==> src/rtl/line_cmd_master_if.sv <==
// Command handshake plus Avalon-MM register-bus signals between the line command
// master and its partners (command source and accelerator slave).
interface line_cmd_master_if;
  logic        cmd_valid;
  logic        cmd_ready;
  logic [8:0]  cmd_x0;
  logic [7:0]  cmd_y0;
  logic [8:0]  cmd_x1;
  logic [7:0]  cmd_y1;
  logic [2:0]  cmd_color;
  logic [2:0]  address;
  logic        chipselect;
  logic        read;
  logic        write;
  logic [31:0] writedata;
  logic [31:0] readdata;
  logic        waitrequest;

  modport master (
    input  cmd_valid, cmd_x0, cmd_y0, cmd_x1, cmd_y1, cmd_color,
    output cmd_ready,
    output address, chipselect, read, write, writedata,
    input  readdata, waitrequest
  );

  modport slave (
    output cmd_valid, cmd_x0, cmd_y0, cmd_x1, cmd_y1, cmd_color,
    input  cmd_ready,
    input  address, chipselect, read, write, writedata,
    output readdata, waitrequest
  );
endinterface

==> src/rtl/line_cmd_master.sv <==
// Avalon-MM master that programs the line-drawing accelerator: Mode once after reset,
// then per command start/end/colour/Go, optionally gated by Status polling.
module line_cmd_master #(
  parameter int POLL_MODE  = 0,
  parameter int POLL_LIMIT = 1024
) (
  input  logic                CLOCK_50,
  input  logic                Reset,
  line_cmd_master_if.master   bus,
  output logic                busy,
  output logic [15:0]         line_count,
  output logic                timeout
);
  localparam int CW = $clog2(POLL_LIMIT + 1);

  localparam logic [2:0] ADDR_MODE   = 3'd0;
  localparam logic [2:0] ADDR_STATUS = 3'd1;
  localparam logic [2:0] ADDR_GO     = 3'd2;
  localparam logic [2:0] ADDR_START  = 3'd3;
  localparam logic [2:0] ADDR_END    = 3'd4;
  localparam logic [2:0] ADDR_COLOR  = 3'd5;

  typedef enum logic [2:0] {
    S_INIT, S_IDLE, S_POLL_RD, S_POLL_CHK, S_WR_START, S_WR_END, S_WR_COLOR, S_WR_GO
  } state_t;

  state_t        state_q, state_d, next_state;
  logic [2:0]    address_q, address_d, req_addr;
  logic [31:0]   writedata_q, writedata_d, req_data;
  logic          read_q, read_d, write_q, write_d, req_rd, is_xfer;
  logic          chipselect_q, chipselect_d;
  logic          cmd_ready_q, cmd_ready_d, busy_q, busy_d, timeout_q, timeout_d;
  logic [15:0]   line_count_q, line_count_d;
  logic [CW-1:0] poll_cnt_q, poll_cnt_d;
  logic [8:0]    x0_q, x0_d, x1_q, x1_d;
  logic [7:0]    y0_q, y0_d, y1_q, y1_d;
  logic [2:0]    color_q, color_d;
  logic          readdata_unused;

  // Only the ready bit of Status matters.
  assign readdata_unused = ^bus.readdata[31:1];

  always_comb begin
    state_d      = state_q;
    address_d    = address_q;
    writedata_d  = writedata_q;
    read_d       = read_q;
    write_d      = write_q;
    line_count_d = line_count_q;
    timeout_d    = timeout_q;
    poll_cnt_d   = poll_cnt_q;
    x0_d         = x0_q;
    y0_d         = y0_q;
    x1_d         = x1_q;
    y1_d         = y1_q;
    color_d      = color_q;
    req_addr     = ADDR_MODE;
    req_data     = 32'd0;
    req_rd       = 1'b0;
    is_xfer      = 1'b1;
    next_state   = state_q;

    case (state_q)
      S_INIT:     begin req_addr = ADDR_MODE;   req_data = 32'(POLL_MODE); next_state = S_IDLE; end
      S_POLL_RD:  begin req_addr = ADDR_STATUS; req_rd = 1'b1;             next_state = S_POLL_CHK; end
      S_WR_START: begin req_addr = ADDR_START;  req_data = {15'b0, y0_q, x0_q}; next_state = S_WR_END; end
      S_WR_END:   begin req_addr = ADDR_END;    req_data = {15'b0, y1_q, x1_q}; next_state = S_WR_COLOR; end
      S_WR_COLOR: begin req_addr = ADDR_COLOR;  req_data = {29'b0, color_q};    next_state = S_WR_GO; end
      S_WR_GO:    begin req_addr = ADDR_GO;     req_data = 32'h1;              next_state = S_IDLE; end
      S_IDLE: begin
        is_xfer = 1'b0;
        if (bus.cmd_valid && cmd_ready_q) begin
          x0_d       = bus.cmd_x0;
          y0_d       = bus.cmd_y0;
          x1_d       = bus.cmd_x1;
          y1_d       = bus.cmd_y1;
          color_d    = bus.cmd_color;
          poll_cnt_d = '0;
          state_d    = (POLL_MODE != 0) ? S_POLL_RD : S_WR_START;
        end
      end
      S_POLL_CHK: begin
        is_xfer = 1'b0;
        if (bus.readdata[0]) begin
          state_d = S_WR_START;
        end else if (poll_cnt_q == CW'(POLL_LIMIT)) begin
          timeout_d = 1'b1;
          state_d   = S_IDLE;
        end else begin
          state_d = S_POLL_RD;
        end
      end
      default: begin
        is_xfer = 1'b0;
        state_d = S_INIT;
      end
    endcase

    // Strobe rises the cycle after entry; it falls (and the state moves) on acceptance.
    if (is_xfer) begin
      if (!(read_q || write_q)) begin
        address_d   = req_addr;
        writedata_d = req_data;
        read_d      = req_rd;
        write_d     = !req_rd;
      end else if (!bus.waitrequest) begin
        read_d  = 1'b0;
        write_d = 1'b0;
        state_d = next_state;
        if (state_q == S_POLL_RD) poll_cnt_d   = poll_cnt_q + CW'(1);
        if (state_q == S_WR_GO)   line_count_d = line_count_q + 16'd1;
      end
    end

    chipselect_d = ~(read_d | write_d);
    cmd_ready_d  = (state_d == S_IDLE);
    busy_d       = (state_d != S_IDLE);
  end

  always_ff @(posedge CLOCK_50) begin
    if (Reset) begin
      state_q      <= S_INIT;
      address_q    <= '0;
      writedata_q  <= '0;
      read_q       <= 1'b0;
      write_q      <= 1'b0;
      chipselect_q <= 1'b1;
      cmd_ready_q  <= 1'b0;
      busy_q       <= 1'b1;
      timeout_q    <= 1'b0;
      line_count_q <= '0;
      poll_cnt_q   <= '0;
      x0_q         <= '0;
      y0_q         <= '0;
      x1_q         <= '0;
      y1_q         <= '0;
      color_q      <= '0;
    end else begin
      state_q      <= state_d;
      address_q    <= address_d;
      writedata_q  <= writedata_d;
      read_q       <= read_d;
      write_q      <= write_d;
      chipselect_q <= chipselect_d;
      cmd_ready_q  <= cmd_ready_d;
      busy_q       <= busy_d;
      timeout_q    <= timeout_d;
      line_count_q <= line_count_d;
      poll_cnt_q   <= poll_cnt_d;
      x0_q         <= x0_d;
      y0_q         <= y0_d;
      x1_q         <= x1_d;
      y1_q         <= y1_d;
      color_q      <= color_d;
    end
  end

  assign bus.cmd_ready  = cmd_ready_q;
  assign bus.address    = address_q;
  assign bus.writedata  = writedata_q;
  assign bus.read       = read_q;
  assign bus.write      = write_q;
  assign bus.chipselect = chipselect_q;
  assign busy           = busy_q;
  assign line_count     = line_count_q;
  assign timeout        = timeout_q;
endmodule

==> src/flat_wrapper.sv <==
// flat-port wrapper written by rule: the top's interface ports become plain ports
module line_cmd_master_flat 
#(
  parameter int POLL_MODE  = 0,
  parameter int POLL_LIMIT = 1024
)
  (CLOCK_50, Reset, busy, line_count, timeout, bus_cmd_valid, bus_cmd_x0, bus_cmd_y0, bus_cmd_x1, bus_cmd_y1, bus_cmd_color, bus_cmd_ready, bus_address, bus_chipselect, bus_read, bus_write, bus_writedata, bus_readdata, bus_waitrequest);
  line_cmd_master_if bus_i ();
  input  logic CLOCK_50;
  input  logic Reset;
  output logic busy;
  output logic [15:0] line_count;
  output logic timeout;
  input wire logic [$bits(bus_i.cmd_valid)-1:0] bus_cmd_valid;
  input wire logic [$bits(bus_i.cmd_x0)-1:0] bus_cmd_x0;
  input wire logic [$bits(bus_i.cmd_y0)-1:0] bus_cmd_y0;
  input wire logic [$bits(bus_i.cmd_x1)-1:0] bus_cmd_x1;
  input wire logic [$bits(bus_i.cmd_y1)-1:0] bus_cmd_y1;
  input wire logic [$bits(bus_i.cmd_color)-1:0] bus_cmd_color;
  output wire logic [$bits(bus_i.cmd_ready)-1:0] bus_cmd_ready;
  output wire logic [$bits(bus_i.address)-1:0] bus_address;
  output wire logic [$bits(bus_i.chipselect)-1:0] bus_chipselect;
  output wire logic [$bits(bus_i.read)-1:0] bus_read;
  output wire logic [$bits(bus_i.write)-1:0] bus_write;
  output wire logic [$bits(bus_i.writedata)-1:0] bus_writedata;
  input wire logic [$bits(bus_i.readdata)-1:0] bus_readdata;
  input wire logic [$bits(bus_i.waitrequest)-1:0] bus_waitrequest;
  assign bus_i.cmd_valid = bus_cmd_valid;
  assign bus_i.cmd_x0 = bus_cmd_x0;
  assign bus_i.cmd_y0 = bus_cmd_y0;
  assign bus_i.cmd_x1 = bus_cmd_x1;
  assign bus_i.cmd_y1 = bus_cmd_y1;
  assign bus_i.cmd_color = bus_cmd_color;
  assign bus_cmd_ready = bus_i.cmd_ready;
  assign bus_address = bus_i.address;
  assign bus_chipselect = bus_i.chipselect;
  assign bus_read = bus_i.read;
  assign bus_write = bus_i.write;
  assign bus_writedata = bus_i.writedata;
  assign bus_i.readdata = bus_readdata;
  assign bus_i.waitrequest = bus_waitrequest;
  line_cmd_master #(.POLL_MODE(POLL_MODE), .POLL_LIMIT(POLL_LIMIT)) u_core (.CLOCK_50(CLOCK_50), .Reset(Reset), .bus(bus_i), .busy(busy), .line_count(line_count), .timeout(timeout));
endmodule
==> config.mk <==
export PLATFORM = asap7
export DESIGN_NAME = line_cmd_master_flat
export DESIGN_NICKNAME = d
export VERILOG_FILES = /design/src/rtl/line_cmd_master_if.sv /design/src/rtl/line_cmd_master.sv /design/src/flat_wrapper.sv
export SDC_FILE = /design/constraint.sdc
export NUM_CORES = 1
export LEC_CHECK = 0
export ABC_CLOCK_PERIOD_IN_PS = 230
export BUFFER_PORTS_ARGS = -buffer_cell BUFx4_ASAP7_75t_R
export CORE_MARGIN = 1.2
export CORE_UTILIZATION = 47
export CORNER = BC
export CTS_BUF_LIST = BUFx4_ASAP7_75t_R BUFx8_ASAP7_75t_R BUFx16f_ASAP7_75t_R
export DETAILED_ROUTE_END_ITERATION = 10
export PLACE_DENSITY = 0.85
export SETUP_SLACK_MARGIN = 20.0
export SLEW_MARGIN = 30
export SYNTH_ARGS = -nofsm -noshare
export SYNTH_HDL_FRONTEND = slang
export SYNTH_SLANG_ARGS = --single-unit
==> constraint.sdc <==
# times in ps, capacitances in fF
create_clock -name CLOCK_50 -period 230 [get_ports CLOCK_50]
set_input_delay 11.5 -clock CLOCK_50 [delete_from_list [all_inputs] [get_ports CLOCK_50]]
set_output_delay 11.5 -clock CLOCK_50 [all_outputs]
set_load 1 [all_outputs]
Word level (Yosys, flattened, before mapping)
Cells that the tools add are included.
Cells by class
  mux-type cells: 23
  reductions and logical operators: 10
  bitwise gates (word level): 6
  add/subtract/negate cells: 2
  eq/ne operators: 10
Operator list (count)
  $pmux W17 S4: 1
  $mux W11: 6
  $pmux W3 S5: 2
  $add A16 B1 Y16 const B: 1
  $mux W3: 5
  $eq A3 B3 Y1 const B: 4
  $add A11 B1 Y11 const B: 1
  $eq A11 B11 Y1 const B: 1
  $mux W1: 7
  $eq A3 B1 Y1 const B: 2
  $eq A3 B2 Y1 const B: 2
  $pmux W3 S2: 1
  $not A1 Y1: 5
  $reduce_and A2 Y1: 2
  $reduce_and A4 Y1: 1
  $reduce_or A2 Y1: 2
  $logic_not A3 Y1: 1
  $ne A3 B1 Y1 const B: 1
  $reduce_and A3 Y1: 1
  $mux W2: 1
  $logic_and A1 B1 Y1: 1
  $logic_not A1 Y1: 1
  $logic_or A1 B1 Y1: 1
  $or A1 B1 Y1: 1
Storage, ports and cells
  register bits after elaboration: 108
  word-level logic and storage cells: 67
  input port bits: 73
  output and inout port bits: 57

Logic depth before layout (Yosys ltp)
Gate-level depths: netlist of the first run.
  word-level depth: 8
  gate-level depth with buffers: 7
  gate-level depth less buffers: 4

Worst setup path before layout of the first run
Ideal clock, no wire load.
  kind: flip-flop to flip-flop
  start point: register u_core.read_q, in the netlist u_core.bus.read
  end point: register u_core.poll_cnt_q[4]
  cell stages (with the launch flop): 6
  slack: 46.6 ps
  arrival time: 168.4 ps
  buffers on the path: 1
  period minus slack after synthesis: 183.4 ps
  setup time: 15.0 ps
  required time: 215.0 ps
  path through: DFFHQNx1 > AO21x1 > BUFx2 > OR4x1 > XOR2x2 > AND2x2
On the way
  cells in the longest elaborated chain, start to end: 3
RTL lines
  start, declared: line line_cmd_master.sv:30  | logic read_q, read_d, write_q, write_d, req_rd, is_xfer;
  start signal, assigned: line line_cmd_master.sv:142  | read_q <= read_d;
  $logic_or A1 B1 Y1: line line_cmd_master.sv:101  | if (!(read_q || write_q)) begin
  $mux W11: line line_cmd_master.sv:101
  $mux W11: line line_cmd_master.sv:100  | if (is_xfer) begin
  end signal, assigned: line line_cmd_master.sv:149  | poll_cnt_q <= poll_cnt_d;
  end, declared: line line_cmd_master.sv:34  | logic [CW-1:0] poll_cnt_q, poll_cnt_d;
No other way between the ends.
A chain may end at the register's enable or synchronous reset.

Final worst setup path of the first run
  start point: register u_core.state_q[1]
  end point: register u_core.y1_q[1]
On the way
  cells in the longest elaborated chain, start to end: 2
RTL lines
  start, declared: line line_cmd_master.sv:27  | state_t state_q, state_d, next_state;
  start signal, assigned: line line_cmd_master.sv:139  | state_q <= state_d;
  $eq A3 B1 Y1: line line_cmd_master.sv:63  | case (state_q)
  $reduce_and A2 Y1 (no source line)
  end signal, assigned: line line_cmd_master.sv:153  | y1_q <= y1_d;
  end, declared: line line_cmd_master.sv:36  | logic [7:0] y0_q, y0_d, y1_q, y1_d;
No other way between the ends.

==> impl_metrics.env, run 1 <==
export IMPL_status="complete, no violations"
export IMPL_postLayoutCellArea_sq_um=81.1
export IMPL_floorplan_die_width_um=14.2
export IMPL_timing_max_transition_violations_final=0
export IMPL_arrival_ps=239
export IMPL_worstSetupStartpoint="u_core.state_q[1]"
export IMPL_r2r_end="u_core.y1_q[1]"
export IMPL_synth_simple_gate_area_frac=0.195
export IMPL_antenna_cells_inserted=0
export IMPL_track_usage=0.0851
export IMPL_number_of_standard_cell_rows_in_the_floorplan=43
export IMPL_synth_top_cells_by_area="DFFHQNx1_ASAP7_75t_R, OA211x2_ASAP7_75t_R, NAND2x1_ASAP7_75t_R, AO21x1_ASAP7_75t_R, BUFx2_ASAP7_75t_R"
export IMPL_pre_cts_ws_ps=37.7
export IMPL_synth_xor_area_share=0.0125
export IMPL_crit_fanout=49
export IMPL_gpl_final_weighted_congestion=0.565
export IMPL_synth_cell_area_sq_um=65.5
export IMPL_dominant_synthesized_flop_cell="DFFHQNx1_ASAP7_75t_R"
export IMPL_r2r_slack_ps=33
export IMPL_ys_ff_latch=93
export IMPL_rr_worst_depth=5
export IMPL_post_synth_top_count_cell="DFFHQNx1_ASAP7_75t_R"
export IMPL_static_leakage_power_nw=49.6
export IMPL_via_density_per_instance=6.88
export IMPL_worst_slew_margin_rel=0.689
export IMPL_grt_first_pass_wirelength_mm=2.24
export IMPL_synth_top_area_frac=0.414
export IMPL_wirelength_mm=1.37
export IMPL_pin_count=130
export IMPL_grt_overflow_total=0
export IMPL_worst_setup_hold_path_clk_slew_ps=20
export IMPL_p_switching_mw=0.323
export IMPL_maxCapViolCount=0
export IMPL_yosysUniqueCellTypes=40
export IMPL_crit_reg2reg_launch="u_core.state_q[1]"
export IMPL_swShare=0.263
export IMPL_largest_net_degree_at_the_start_of_global_routing=50
export IMPL_share_clk_of_total_power=0.304
export IMPL_transition_time_at_the_pin_with_the_least_slew_margin_ps=99.4
export IMPL_synth_compound_area_frac=0.265
export IMPL_clock_tree_skew_after_final_layout_ps=3.82
export IMPL_total_negative_setup_slack_ps=0
export IMPL_synthesis_instances=485
export IMPL_tritoncts_num_sinks=93
export IMPL_floorplan_die_height_um=14.2
export IMPL_grt_setup_unrepaired="false"
export IMPL_cts_setup_buffers=0
export IMPL_cts_max_path_buffers=2
export IMPL_post_synth_top_area_cell="DFFHQNx1_ASAP7_75t_R"
export IMPL_tritoncts="built"
export IMPL_power_share_combinational=0.165
export IMPL_intPower_mw=0.903
export IMPL_synth_avg_cell_area_sq_um=0.135
export IMPL_setup_worst_path_end_class="flop"
export IMPL_starting_utilization_of_the_core_area=0.482
export IMPL_detailedRoute_firstPassIterationCount=4
export IMPL_drive_gt1_frac=0.459
export IMPL_route_detailed_wl_per_inst_um=1.89
export IMPL_max_rail_drop_vdd_mv=6.81
export IMPL_synthTopCellsByCount="DFFHQNx1_ASAP7_75t_R, INVx1_ASAP7_75t_R, NAND2x1_ASAP7_75t_R, OA211x2_ASAP7_75t_R, BUFx2_ASAP7_75t_R"
export IMPL_clk_latency_ps=50
export IMPL_critical_path_startpoint_type="flop"
export IMPL_wl_m4_um=144
export IMPL_wl_m2_um=505
export IMPL_layout_nets=707
export IMPL_cts_max_level=3
export IMPL_floorplan_core_area_sq_um=136
export IMPL_post_route_drc_count=0
export IMPL_wl_m3_um=674
export IMPL_number_of_buffers_created_by_cts=9
export IMPL_design_power_total_mw=1.23
export IMPL_power_density_cell_area_mw_per_mm2=15100
export IMPL_syn2layout_area_growth_pct=23.8
export IMPL_number_of_global_route_vias_before_repair=4800
export IMPL_setup_worst_path_end="u_core.y1_q[1]"
export IMPL_final_period_utilization=0.857
export IMPL_pwr_share_seq=0.531
export IMPL_synth_adder_area_share=0
export IMPL_fmax_mhz=5080
export IMPL_hpwl_dp_um=895
export IMPL_setup_viol=0
export IMPL_worst_hold_path_type="in -> reg"
export IMPL_design_die_area_sq_um=202
export IMPL_hold_viol=0
export IMPL_yosysWarnings=1
export IMPL_timing_final_crit_period_ps=197
export IMPL_asyncSetResetFlopFracSynth=0
export IMPL_critPathKind="reg -> reg"
export IMPL_synth_sequential_area_ratio=0.414
export IMPL_antenna_left=0
export IMPL_place_area_sq_um=73.5
export IMPL_required_ps=272
export IMPL_cts_root_buffer_cell="BUFx4_ASAP7_75t_R"
export IMPL_drt_iter0_markers=181
export IMPL_setup_slack_ps=33.0
export IMPL_place_port_buffers=83
export IMPL_vias=4984
export IMPL_largest_family_of_logic_cells_by_synthesized_area="compound AO/OA/AOI/OAI gates"
==> power groups by stage <==
stage          sequential [mW]  clock, mW  combinational [mW]
2_1_floorplan            0.673          0               0.114
3_3_place_gp             0.675          0               0.170
3_5_place_dp             0.675          0               0.172
4_1_cts                  0.650      0.376               0.200
5_1_grt                  0.651      0.392               0.211
6_report                 0.650      0.373               0.202
==> layout make-up <==
| type | count | area (sq um) |
|---|---|---|
| fillers | 608 | 54.9 |
| tie cells | 15 | 0.656 |
| repair buffers | 174 | 15.4 |
| flip-flops and latches | 93 | 27.1 |
| clock inverters | 4 | 0.554 |
| clock buffers | 11 | 1.34 |
| inverters | 57 | 2.55 |
| well taps | 86 | 2.51 |
| multi-input cells | 284 | 31.0 |
==> layout by cell type, fill, tap and decap left out, drive strengths merged, types with 4 or more instances in the layout <==
master  count
OR5         6
OA21        8
OA22       15
OAI21       9
DFFHQN     93
OR3        21
AND2       13
NOR2        6
NAND2      51
AND3       18
AOI21      17
AND5        4
TIELO      15
OR4        10
AO21       30
AO31        5
OAI22       4
INV        60
BUF       185
OA211      45
==> how the worst min path moves through the flow <==
stage	cells past startpoint	end	from
2_1_floorplan	1	u_core.color_q[0]	bus_cmd_color[0]
3_3_place_gp	1	u_core.timeout	u_core.timeout
3_5_place_dp	1	u_core.timeout	u_core.timeout
4_1_cts	3	u_core.timeout	Reset
5_1_grt	3	u_core.timeout	Reset
6_report	3	u_core.timeout	Reset
==> layer usage <==
layer	track usage	vias up
M7	0	-
M6	0	0
M5	0.0200	2
M4	0.0359	47
M3	0.175	329
M2	0.183	2650
M1	-	1956
==> sequential cells by signal, summed over array words and instances, names as in the netlist, 3 cells and up <==
register and flops:
u_core.x0_q 9, u_core.bus.address 3, u_core.color_q 3, u_core.poll_cnt_q 11, u_core.y0_q 8, u_core.x1_q 9, u_core.y1_q 8, u_core.bus.writedata 17
u_core.state_q 3, u_core.line_count 16
==> critical path, stage by stage, from the launching register on <==
cell                  delay (ps)
DFFHQNx1_ASAP7_75t_R          52
INVx3_ASAP7_75t_R             16
OR5x2_ASAP7_75t_R             40
BUFx6f_ASAP7_75t_R            23
NAND2x1_ASAP7_75t_R           18
OA211x2_ASAP7_75t_R           22
==> through the flow <==
stage | cells | utilization | hold WS [ps]
2_1_floorplan | 499 | - | 22.6
3_3_place_gp | 631 | 0.540 | 36.9
3_5_place_dp | 631 | 0.540 | 37.1
4_1_cts | 724 | 0.596 | 2.18
5_1_grt | 724 | 0.596 | 3.28
6_report | 724 | 0.596 | 4.90
==> kinds of logic (layout without fill, tap and decap cells) <==
kind of cell    count (synthesis)  after routing
compound gates                143            143
xor+xnor                        5              5
buf+inv                       107            246
flops                          93             93
other cells                     1             15
simple gates                  136            136
==> repair_timing <==
action | in CTS | in global routing
endpoints found under the hold margin | 53 | 0
resized for setup | 0 | 0
hold buffers | 78 | 0
endpoints found under the setup margin | 0 | 0
Power figures use the tool's default switching activity.
==> inputs of run 2 (changes only) <==
--- a/config.mk
+++ b/config.mk
@@ -5,7 +5,7 @@
 export SDC_FILE = /design/constraint.sdc
 export NUM_CORES = 1
 export LEC_CHECK = 0
-export ABC_CLOCK_PERIOD_IN_PS = 230
+export ABC_CLOCK_PERIOD_IN_PS = 240
 export BUFFER_PORTS_ARGS = -buffer_cell BUFx4_ASAP7_75t_R
 export CORE_MARGIN = 1.2
 export CORE_UTILIZATION = 47
==> constraint.sdc (replaced) <==
# times in ps, capacitances in fF
create_clock -name CLOCK_50 -period 240 [get_ports CLOCK_50]
set_input_delay 12 -clock CLOCK_50 [delete_from_list [all_inputs] [get_ports CLOCK_50]]
set_output_delay 12 -clock CLOCK_50 [all_outputs]
set_load 1 [all_outputs]
==> impl_metrics.env, run 2 (synthesized netlist as in run 1, its figures left out) <==
export IMPL_power_share_combinational=0.168
export IMPL_num_fill_cells=609
export IMPL_dpl_cell_count=632
export IMPL_antenna_cells_inserted=0
export IMPL_timing_hold_worst_endpoint="u_core.timeout"
export IMPL_place_area_sq_um=73.7
export IMPL_hold_viol=0
export IMPL_arrival_ps=249
export IMPL_whs_path_depth=3
export IMPL_design_die_area_sq_um=202
export IMPL_crit_fanout=49
export IMPL_required_ps=282
export IMPL_cts_root_buffer_cell="BUFx4_ASAP7_75t_R"
export IMPL_critPathKind="reg -> reg"
export IMPL_r2r_end="u_core.y1_q[4]"
export IMPL_place_port_buffers=83
export IMPL_static_leakage_power_nw=49.5
export IMPL_vias=4919
export IMPL_max_rail_drop_vdd_mv=6.93
export IMPL_syn2layout_area_growth_pct=24.2
export IMPL_grt_overflow_total=0
export IMPL_cts_max_path_buffers=2
export IMPL_grt_first_pass_wirelength_mm=2.22
export IMPL_layout_nets=709
export IMPL_worst_setup_hold_path_clk_slew_ps=22
export IMPL_number_of_global_route_vias_before_repair=4849
export IMPL_detailedRoute_firstPassIterationCount=4
export IMPL_postLayoutCellArea_sq_um=81.4
export IMPL_design_power_total_mw=1.15
export IMPL_timing_hold_worst_start="Reset"
export IMPL_track_usage=0.0845
export IMPL_final_cell_count_no_fill=727
export IMPL_finalCoreUtilization=0.599
export IMPL_grt_setup_unrepaired="false"
export IMPL_wirelength_mm=1.37
export IMPL_worst_hold_path_type="in -> reg"
export IMPL_cts_setup_buffers=0
export IMPL_pin_count=130
export IMPL_fmax_mhz=4820
export IMPL_transition_time_at_the_pin_with_the_least_slew_margin_ps=111
export IMPL_rr_worst_depth=4
export IMPL_floorplan_die_width_um=14.2
export IMPL_r2r_slack_ps=32
export IMPL_gpl_final_weighted_congestion=0.555
export IMPL_worstSetupStartpoint="u_core.state_q[0]"
export IMPL_share_clk_of_total_power=0.291
export IMPL_route_detailed_wl_per_inst_um=1.88
export IMPL_power_density_cell_area_mw_per_mm2=14200
export IMPL_largest_net_degree_at_the_start_of_global_routing=50
export IMPL_p_switching_mw=0.317
export IMPL_critical_path_startpoint_type="flop"
export IMPL_status="complete, no violations"
export IMPL_intPower_mw=0.837
export IMPL_worst_slew_margin_rel=0.653
export IMPL_timing_max_transition_violations_final=0
export IMPL_starting_utilization_of_the_core_area=0.482
export IMPL_largest_register_ff_count=17
export IMPL_via_density_per_instance=6.77
export IMPL_total_negative_setup_slack_ps=0
export IMPL_number_of_buffers_created_by_cts=9
export IMPL_timing_final_crit_period_ps=208
export IMPL_cts_max_level=3
export IMPL_floorplan_core_area_sq_um=136
export IMPL_hpwl_dp_um=936
export IMPL_swShare=0.275
export IMPL_maxCapViolCount=0
export IMPL_crit_reg2reg_launch="u_core.state_q[0]"
export IMPL_drt_iter0_markers=159
export IMPL_pwr_share_seq=0.541
export IMPL_tritoncts="built"
export IMPL_post_route_drc_count=0
export IMPL_final_period_utilization=0.865
export IMPL_drive_gt1_frac=0.462
export IMPL_most_common_layout_cells="BUFx4_ASAP7_75t_R, DFFHQNx1_ASAP7_75t_R, BUFx2_ASAP7_75t_R"
export IMPL_setup_viol=0
export IMPL_floorplan_die_height_um=14.2
export IMPL_tritoncts_num_sinks=93
export IMPL_setup_worst_path_end_class="flop"
export IMPL_clock_tree_skew_after_final_layout_ps=4.19
export IMPL_antenna_left=0
export IMPL_clk_latency_ps=50
export IMPL_number_of_standard_cell_rows_in_the_floorplan=43
==> run 2: what timing repair did <==
item / CTS / global route
gates resized for setup: 0 / 0
hold endpoints to repair: 56 / 0
hold buffers: 79 / 0
==> run 2: metrics by stage <==
stage          setup WS, ps  hold WS [ps]
6_report               32.5          4.51
5_1_grt                31.8          2.01
3_5_place_dp           37.1          37.1
3_3_place_gp           39.7          36.9
4_1_cts                38.6         0.706
2_1_floorplan          56.6          23.1
==> run 2: area by class of cell <==
type	count	area, sq um	area share
clock buffers	10	1.02	0.0125
clock inverters	6	0.977	0.0120
well taps	86	2.51	0.0308
repair buffers	176	15.6	0.192
inverters	57	2.55	0.0313
flip-flops and latches	93	27.1	0.333
tie cells	15	0.656	0.00806
multi-input cells	284	31.0	0.380
==> run 2: how the worst max path moves through the flow <==
stage / slack (ps) / to / cells after the start
after floorplan: 57 / u_core.poll_cnt_q[4] / 5
after global placement: 40 / u_core.poll_cnt_q[9] / 4
after detailed placement: 37 / u_core.poll_cnt_q[9] / 4
after CTS: 39 / u_core.poll_cnt_q[9] / 4
after global routing: 32 / u_core.poll_cnt_q[9] / 4
final: 32 / u_core.y1_q[4] / 4
==> run 2: critical path, stage by stage, from the launching register on <==
cell	delay, ps
DFFHQNx1_ASAP7_75t_R	61
OR5x2_ASAP7_75t_R	49
BUFx6f_ASAP7_75t_R	23
NAND2x1_ASAP7_75t_R	18
OA211x2_ASAP7_75t_R	22
==> run 2: metal layers <==
layer	up-vias	routed length (um)	GRT usage
M3	313	696	0.175
M1	1961	-	-
M6	0	0	0
M5	0	32	0.0165
M4	45	152	0.0397
M7	-	0	0
M2	2600	487	0.179
==> run 2: power groups by stage <==
stage                     logic [mW]  registers, mW  clock network (mW)
after detailed placement       0.164          0.648                   0
after global placement         0.163          0.648                   0
final                          0.194          0.624               0.336
after CTS                      0.192          0.624               0.339
after global routing           0.202          0.625               0.355
after floorplan                0.109          0.645                   0
==> inputs of run 3 (changes only) <==
--- a/config.mk
+++ b/config.mk
@@ -12,6 +12,7 @@
 export CORNER = BC
 export CTS_BUF_LIST = BUFx4_ASAP7_75t_R BUFx8_ASAP7_75t_R BUFx16f_ASAP7_75t_R
 export DETAILED_ROUTE_END_ITERATION = 10
+export GPL_TIMING_DRIVEN = 0
 export PLACE_DENSITY = 0.85
 export SETUP_SLACK_MARGIN = 20.0
 export SLEW_MARGIN = 30
==> impl_metrics.env, run 3 (synthesized netlist as in run 1, its figures left out) <==
export IMPL_critical_path_startpoint_type="flop"
export IMPL_grt_first_pass_wirelength_mm=2.38
export IMPL_syn2layout_area_growth_pct=28.9
export IMPL_layout_nets=742
export IMPL_hpwl_dp_mm=1.03
export IMPL_antenna_left=0
export IMPL_cts_root_buffer_cell="BUFx4_ASAP7_75t_R"
export IMPL_detailedRoute_firstPassIterationCount=4
export IMPL_grt_busiest_layer="M3"
export IMPL_cts_max_path_buffers=2
export IMPL_critPathKind="reg -> reg"
export IMPL_tritoncts="built"
export IMPL_floorplan_die_height_um=14.2
export IMPL_max_rail_drop_vdd_mv=5.52
export IMPL_setup_worst_path_end_class="flop"
export IMPL_hold_viol=0
export IMPL_crit_reg2reg_launch="u_core.state_q[0]"
export IMPL_number_of_global_route_vias_before_repair=5035
export IMPL_total_negative_setup_slack_ps=0
export IMPL_number_of_standard_cell_rows_in_the_floorplan=43
export IMPL_hold_ws_ps=2.40
export IMPL_timing_max_transition_violations_final=0
export IMPL_transition_time_at_the_pin_with_the_least_slew_margin_ps=45.0
export IMPL_arrival_ps=233
export IMPL_maxCapViolCount=0
export IMPL_grt_setup_unrepaired="false"
export IMPL_place_area_sq_um=77.0
export IMPL_post_route_drc_count=0
export IMPL_worst_slew_margin_rel=0.859
export IMPL_fmax_mhz=5150
export IMPL_wirelength_mm=1.48
export IMPL_via_density_per_instance=6.79
export IMPL_critical_path_max_stage_delay_ps=50
export IMPL_floorplan_die_width_um=14.2
export IMPL_timing_final_crit_period_ps=194
export IMPL_antenna_cells_inserted=0
export IMPL_tritoncts_num_sinks=93
export IMPL_postLayoutCellArea_sq_um=84.5
export IMPL_final_period_utilization=0.809
export IMPL_final_common_cell="BUFx2_ASAP7_75t_R"
export IMPL_starting_utilization_of_the_core_area=0.482
export IMPL_number_of_buffers_created_by_cts=9
export IMPL_cp_slowest_cell="DFFHQNx1_ASAP7_75t_R"
export IMPL_cts_max_level=3
export IMPL_setup_viol=0
export IMPL_most_common_layout_cells="BUFx2_ASAP7_75t_R, DFFHQNx1_ASAP7_75t_R, BUFx4_ASAP7_75t_R"
export IMPL_setup_worst_path_end="u_core.bus.writedata[11]"
export IMPL_r2r_end="u_core.bus.writedata[11]"
export IMPL_floorplan_core_area_sq_um=136
export IMPL_largest_register_ff_count=17
export IMPL_power_density_cell_area_mw_per_mm2=14200
export IMPL_route_detailed_wl_per_inst_um=1.94
export IMPL_static_leakage_power_nw=54.8
export IMPL_vias=5158
export IMPL_drive_gt1_frac=0.487
export IMPL_r2r_slack_ps=46
export IMPL_worst_hold_path_type="in -> reg"
export IMPL_worstSetupStartpoint="u_core.state_q[0]"
export IMPL_required_ps=279
export IMPL_crit_fanout=10
export IMPL_rr_worst_depth=6
export IMPL_whs_path_depth=4
export IMPL_largest_net_degree_at_the_start_of_global_routing=15
export IMPL_grt_overflow_total=0
export IMPL_design_die_area_sq_um=202
export IMPL_pin_count=130
export IMPL_status="complete, no violations"
export IMPL_grt_util_m3=0.196
export IMPL_drt_iter0_markers=82
export IMPL_num_fill_cells=609
export IMPL_worst_setup_hold_path_clk_slew_ps=20
export IMPL_clk_latency_ps=49
export IMPL_ff_latch_area_sq_um=27.1
export IMPL_place_port_buffers=82
export IMPL_critical_path_cell_chain="INVx1 -> BUFx2 -> AOI21x1 -> BUFx2 -> BUFx3 -> AOI21x1"
export IMPL_clock_tree_skew_after_final_layout_ps=3.81
export IMPL_grtUsagem2=0.188
export IMPL_track_usage=0.0919
export IMPL_multi_input_area_sq_um=31.0
export IMPL_grtUsagem4=0.0407
export IMPL_cts_setup_buffers=0
export IMPL_gpl_final_weighted_congestion=0.570
-- run 3: cell count changes in the layout (fill, tap and decap cells not counted), moves of 2 or more --
cell | before | now
BUFx4f_ASAP7_75t_R | 0 | 3
INVx2_ASAP7_75t_R | 1 | 3
BUFx12f_ASAP7_75t_R | 0 | 4
BUFx8_ASAP7_75t_R | 0 | 2
BUFx3_ASAP7_75t_R | 11 | 3
BUFx2_ASAP7_75t_R | 79 | 113
INVx3_ASAP7_75t_R | 4 | 2
-- run 3: how the worst min path moves through the flow --
stage	from	endpoint	slack [ps]
floorplan	bus_cmd_color[0]	u_core.color_q[0]	23
global placement	u_core.timeout	u_core.timeout	37
detailed placement	u_core.timeout	u_core.timeout	37
CTS	bus_readdata[0]	u_core.state_q[1]	0.9
global route	Reset	u_core.poll_cnt_q[9]	0.7
finish	bus_readdata[0]	u_core.state_q[1]	2
-- run 3: what timing repair did --
action	4_1_cts	5_1_grt
hold endpoints to repair	42	0
gates resized for setup	0	0
hold buffers	77	0
-- run 3: power breakdown --
group / internal, mW / leakage, nW / switching, mW
Combinational: 0.114 / 38.1 / 0.0897
Sequential: 0.611 / 15.2 / 0.0129
Clock: 0.178 / 1.49 / 0.196
Total: 0.903 / 54.8 / 0.298
-- run 3: area by class of cell --
cell class              count  area share
clock buffers              13      0.0200
inverters                  57      0.0302
repair buffers            159       0.165
multi-input cells         284       0.366
flip-flops and latches     93       0.321
tie cells                  15     0.00776
clock inverters             3     0.00207
well taps                  86      0.0297
plain buffers              50      0.0576
-- run 3: routing by layer --
metal / vias up / wire length [um]
M1: 2027 / -
M2: 2748 / 521
M3: 342 / 745
M4: 41 / 171
M5: 0 / 37
M6: 0 / 0
M7: - / 0
-- run 3: metrics by stage --
stage          worst slack (ps)   util  instances  total power [mW]
2_1_floorplan              56.6      -        499             0.754
3_3_place_gp               47.6  0.566        667             0.820
3_5_place_dp               45.9  0.566        667             0.821
4_1_cts                    47.6  0.621        760              1.20
5_1_grt                    41.6  0.621        760              1.23
6_report                   45.8  0.621        760              1.20
-- run 3: critical path, delay by kind of cell (launching register included) --
family,cells,cell delay [ps]
buf+inv,4,102
flops,1,50
compound gates,2,25
